--- src/rtl/q_deser_pkg.sv ---
// Shared types and helpers for the q_deser serial-to-parallel collector.
// Optional parity support is selected with the Q_DESER_PARITY_EN macro.
package q_deser_pkg;

  localparam int MAX_WIDTH = 32;

  typedef enum logic [0:0] {
    COLLECT = 1'b0,
    PARITY  = 1'b1
  } state_e;

  function automatic int cnt_width(input int w);
    return (w <= 2) ? 1 : $clog2(w);
  endfunction

  // 1 when data bits plus the even-parity bit do not XOR to zero
  function automatic logic even_par_err(input logic [MAX_WIDTH-1:0] data, input logic pbit);
    return (^data) ^ pbit;
  endfunction

endpackage

--- src/rtl/q_deser_hold.sv ---
// One-deep valid/ready holding register between the collector and its consumer.
// A load while full and not draining is dropped and flagged on drop_o.
module q_deser_hold #(
  parameter int WIDTH = 8
) (
  input  logic             clk,
  input  logic             rst,
  input  logic             load_i,
  input  logic [WIDTH-1:0] data_i,
  input  logic             par_err_i,
  input  logic             ready_i,
  output logic [WIDTH-1:0] word_o,
  output logic             valid_o,
  output logic             par_err_o,
  output logic             drop_o
);

  logic [WIDTH-1:0] word_q, word_d;
  logic             valid_q, valid_d;
  logic             par_err_q, par_err_d;
  logic             accept_s;

  // Holding register state
  always_ff @(posedge clk) begin
    if (rst) begin
      word_q    <= '0;
      valid_q   <= 1'b0;
      par_err_q <= 1'b0;
    end else begin
      word_q    <= word_d;
      valid_q   <= valid_d;
      par_err_q <= par_err_d;
    end
  end

  // Load when empty or draining on this same edge; otherwise the new word is lost
  always_comb begin
    accept_s  = load_i && (!valid_q || ready_i);
    drop_o    = load_i && valid_q && !ready_i;
    word_d    = word_q;
    par_err_d = par_err_q;
    valid_d   = valid_q;
    if (accept_s) begin
      word_d    = data_i;
      par_err_d = par_err_i;
      valid_d   = 1'b1;
    end else if (valid_q && ready_i) begin
      valid_d   = 1'b0;
    end else begin
      valid_d   = valid_q;
    end
  end

  assign word_o    = word_q;
  assign valid_o   = valid_q;
  assign par_err_o = par_err_q;

endmodule

--- src/rtl/q_deser.sv ---
// Collects qualified serial bits LSB-first into WIDTH-bit words with sticky overrun.
// Define Q_DESER_PARITY_EN to expect a trailing even-parity bit after each word.
module q_deser #(
  parameter int WIDTH = 8
) (
  input  logic             CLK,
  input  logic             RST,
  input  logic             D,
  input  logic             D_VALID,
  output logic [WIDTH-1:0] WORD,
  output logic             WORD_VALID,
  input  logic             WORD_READY,
  output logic             OVERRUN,
  output logic             PARITY_ERR
);
  import q_deser_pkg::*;

  localparam int            CW   = cnt_width(WIDTH);
  localparam logic [CW-1:0] LAST = CW'(WIDTH - 1);

  state_e           state_q, state_d;
  logic [WIDTH-1:0] shift_q, shift_d;
  logic [CW-1:0]    cnt_q, cnt_d;
  logic             overrun_q, overrun_d;
  logic             load_s;
  logic [WIDTH-1:0] load_data_s;
  logic             par_err_s;
  logic             drop_s;

  // FSM state register
  always_ff @(posedge CLK) begin
    if (RST) begin
      state_q <= COLLECT;
    end else begin
      state_q <= state_d;
    end
  end

  // Next state: only accepted bits advance the FSM
  always_comb begin
    state_d = state_q;
    if (D_VALID) begin
      case (state_q)
        COLLECT: begin
`ifdef Q_DESER_PARITY_EN
          if (cnt_q == LAST) begin
            state_d = PARITY;
          end else begin
            state_d = COLLECT;
          end
`else
          state_d = COLLECT;
`endif
        end
`ifdef Q_DESER_PARITY_EN
        PARITY:  state_d = COLLECT;
`endif
        default: state_d = COLLECT;
      endcase
    end else begin
      state_d = state_q;
    end
  end

  // Collection datapath and completion strobe
  always_comb begin
    shift_d     = shift_q;
    cnt_d       = cnt_q;
    load_s      = 1'b0;
    load_data_s = shift_q;
    par_err_s   = 1'b0;
    if (D_VALID) begin
      case (state_q)
        COLLECT: begin
          shift_d[cnt_q] = D;
          if (cnt_q == LAST) begin
            cnt_d = '0;
`ifndef Q_DESER_PARITY_EN
            load_s      = 1'b1;
            load_data_s = shift_d;
`endif
          end else begin
            cnt_d = cnt_q + CW'(1);
          end
        end
`ifdef Q_DESER_PARITY_EN
        PARITY: begin
          load_s      = 1'b1;
          load_data_s = shift_q;
          par_err_s   = even_par_err(MAX_WIDTH'(shift_q), D);
        end
`endif
        default: begin
          cnt_d = '0;
        end
      endcase
    end else begin
      cnt_d = cnt_q;
    end
  end

  // Collection registers and sticky overrun
  always_ff @(posedge CLK) begin
    if (RST) begin
      shift_q   <= '0;
      cnt_q     <= '0;
      overrun_q <= 1'b0;
    end else begin
      shift_q   <= shift_d;
      cnt_q     <= cnt_d;
      overrun_q <= overrun_d;
    end
  end

  always_comb begin
    overrun_d = overrun_q | drop_s;
  end

  q_deser_hold #(
    .WIDTH (WIDTH)
  ) u_hold (
    .clk       (CLK),
    .rst       (RST),
    .load_i    (load_s),
    .data_i    (load_data_s),
    .par_err_i (par_err_s),
    .ready_i   (WORD_READY),
    .word_o    (WORD),
    .valid_o   (WORD_VALID),
    .par_err_o (PARITY_ERR),
    .drop_o    (drop_s)
  );

  assign OVERRUN = overrun_q;

endmodule
--- config.mk ---
export PLATFORM = asap7
export DESIGN_NAME = q_deser
export DESIGN_NICKNAME = d
export VERILOG_FILES = /design/src/rtl/q_deser_pkg.sv /design/src/rtl/q_deser_hold.sv /design/src/rtl/q_deser.sv
export SDC_FILE = /design/constraint.sdc
export NUM_CORES = 1
export LEC_CHECK = 0
export ABC_AREA = 1
export BUFFER_PORTS_ARGS = -buffer_cell BUFx2_ASAP7_75t_R
export CORE_ASPECT_RATIO = 1.25
export CORE_MARGIN = 1.2
export CORE_UTILIZATION = 55
export CORNER = BC
export DETAILED_ROUTE_END_ITERATION = 16
export HOLD_SLACK_MARGIN = 6.0
export PLACE_DENSITY = 0.81
export SYNTH_ARGS = -nofsm -noshare
export SYNTH_HDL_FRONTEND = slang
export SYNTH_HIERARCHICAL = 1
export SYNTH_MINIMUM_KEEP_SIZE = 0
export SYNTH_SLANG_ARGS = --single-unit
export TNS_END_PERCENT = 20
--- constraint.sdc ---
# times in ps, capacitances in fF
create_clock -name CLK -period 330 [get_ports CLK]
set_input_delay 66 -clock CLK [delete_from_list [all_inputs] [get_ports CLK]]
set_output_delay 66 -clock CLK [all_outputs]
set_load 2 [all_outputs]
==> flow_summary.toml <==
[timing]
period_needed_ps = 215.2
fin_ws_ps = 114.8
fin_crit_sh_pct = 65.21
fmax_ghz = 4.647
rsz0062_at_grt = "false"
finalSetupTns_ps = 0
fin_skew_ps = 3.324
final_hold_viol_count = 0
finalMaxSlewViolations = 0
slew_headroom_pct = 67.07
worst_slew_pin_slew_ps = 105.4
holdWs_ps = 46.65
setup_viol = 0

[grt]
overflow = 0
track_usage_pct = 4.710
grt_pass1_vias = 974
grt_pass1_wl_um = 403
grt_max_degree = 19

[clocking]
clock_latency_ps = 36
cts-hold-fix-buffers = 0
htree_levels = 1
clk_pin_slew_worst_paths_ps = 29
clk_path_buf_depth = 2
cts_sinks = 22
cts_setup_buffers = 0
cts_tree = "done"
clockRootBuffer = "BUFx2"
cts_made_buffers = 3
cts_resized = 0

[worst_setup_path]
cp_slowest_stage_delay_ps = 71
cp_cell_sequence = "NOR3x1, NAND2x1, INVx1, OAI21x1, AND2x2, NOR2x1"
critPathRequiredTime_ps = 357
start_kind = "register"
crit_buf_inv = 1
endpoint_kind = "register"
crit_slowest_cell = "DFFHQNx1"
critPathMaxFanout = 18
worstPathArrival_ps = 242
critPathTopFamily = "simple AND/OR/NAND/NOR gates"
crit_type = "reg2reg"

[logic_synthesis]
synth_area_leaders = "DFFHQNx1, OAI21x1, NOR2x2"
post-synth-top-area-cell = "DFFHQNx1"
synthTopCellsByCount = "DFFHQNx1, INVx1, OAI21x1"
syn-num-nets = 140
ys_warn_count = 33
synth_top_area_share_pct = 36.88
ys_seq_area_share_pct = 36.88
syn_avg_cell_area_um2 = 0.1288
async_flop_share_pct = 0
synth_area_um2 = 17.39
synth-seq-cells = 22
netlist_instances = 135
synth_flop_cell = "DFFHQNx1"
synth.distinct_cells = 23

[status]
status = "complete, no violations"

[layout]
fin_util_pct = 64.82
area_growth_pct = 9.975
fillers = 185
antenna_cells = 0
multi_input_area_um2 = 8.486
drive_gt1_share_pct = 34.69
layout.cells.non_filler = 191
seq_area_um2 = 6.415
final_nets = 153

[die]
die_h_um = 8.686
design.core.area_um2 = 29.51
pin_count = 16
fp-row-count = 22
start_util_pct = 58.94
die_x_um = 7.429
die_area_um2 = 64.53

[detailed_routing]
drt-total-wl_um = 218
route.detailed.drc = 0
vias = 950
via_per_inst = 4.974
drt-m2-wl_um = 84
drt-pass1-iter-count = 2
final_antenna_net_count = 0
wire_per_inst_um = 1.141
m4_length_um = 9
wl_m3_um = 115
drtIter0Drc = 3

[power_and_ir_drop]
irDropWorstVdd_mv = 4.961
leakage_uw = 0.01114
power_density_mw_per_mm2 = 9047

[placement]
port_buffers = 15
hpwl_um = 187.3
place.gp.congestion = 0.4670
pre_cts_ws_ps = 110.0
placedCellCount = 187

[run]
cap_violations = 0

[worst_hold_path]
hold_class = "reg2reg"
[flip-flops by register name (all words and copies together) (netlist names)]
name,cells
shift_q,8
u_hold/word_o,8
cnt_q,3
OVERRUN,1
u_hold/par_err_o,1
u_hold/valid_o,1
[tightest hold or removal path, stage by stage, from the launching register on]
cell,delay [ps]
DFFHQNx1,41
AO21x1,13
AOI21x1,6
[routing by layer]
layer  vias to the layer above  global-route usage [%]  share of wire [%]
M1                         430                       -                  -
M2                         477                   8.935                 39
M3                          31                   10.04                 53
M4                          12                   1.493                4.1
M5                           0                   2.358                3.7
M6                           0                       0                  0
M7                           -                       0                  0
[cells in the final DEF, fill, tap and decap left out]
cell type   n
NAND2x1     5
OAI21x1    14
AND3x1      1
AOI21x1     7
AO21x1      5
INVx3       5
NOR2x1     11
AND2x4      2
DFFHQNx1   22
OR3x1       1
INVx4       3
NOR3x1      1
AND2x2      9
AND3x2      1
TIELOx1     1
NOR2x2      7
BUFx2      18
INVx1      22
NAND2x2     2
NAND3x1     6
OA21x2      4
[area by class of cell]
class,instances,area share (%)
inverter,29,7.927
clock buffer,3,1.143
timing repair buffer,15,5.716
multi-input combinational,76,44.36
clock inverter,1,0.3811
tie,1,0.2287
tap,44,6.707
sequential,22,33.54
[cell families (layout without fill, tap and decap cells)]
logic type | Yosys count | after routing | share of synthesized area, %
buffers and inverters | 36 | 48 | 14.08
other | 1 | 1 | 0.2515
AO/OA/AOI/OAI | 30 | 30 | 18.94
flip-flops | 22 | 22 | 36.88
AND/OR/NAND/NOR | 46 | 46 | 29.84
[worst paths after layout]
check                          startpoint                             to  slack [ps]  cells past startpoint
hold reg to reg   shift_q[1]$_SDFFE_PP0P_        shift_q[1]$_SDFFE_PP0P_          47                      2
setup reg to reg    cnt_q[0]$_SDFFE_PP0P_  u_hold/par_err_o$_SDFFE_PP0P_         115                      6
setup / recovery    cnt_q[0]$_SDFFE_PP0P_  u_hold/par_err_o$_SDFFE_PP0P_         115                      6
hold / removal    shift_q[1]$_SDFFE_PP0P_        shift_q[1]$_SDFFE_PP0P_          47                      2
[where the power goes]
part | leakage, uW | switching [uW] | internal [uW] | total [uW]
clock network | 0.000179 | 32.4 | 14.2 | 46.6
logic | 0.00734 | 13.9 | 7.12 | 21.0
registers | 0.00362 | 3.37 | 102 | 105
[per-stage QoR]
step                      area [um2]  power (uW)
after global routing           19.13       178.5
after CTS                      19.13       174.4
after detailed placement       18.84       130.6
after global placement         18.84       130.3
final                          19.13       173.1
after floorplan                17.39       131.0
Power figures use the tool's default switching activity.
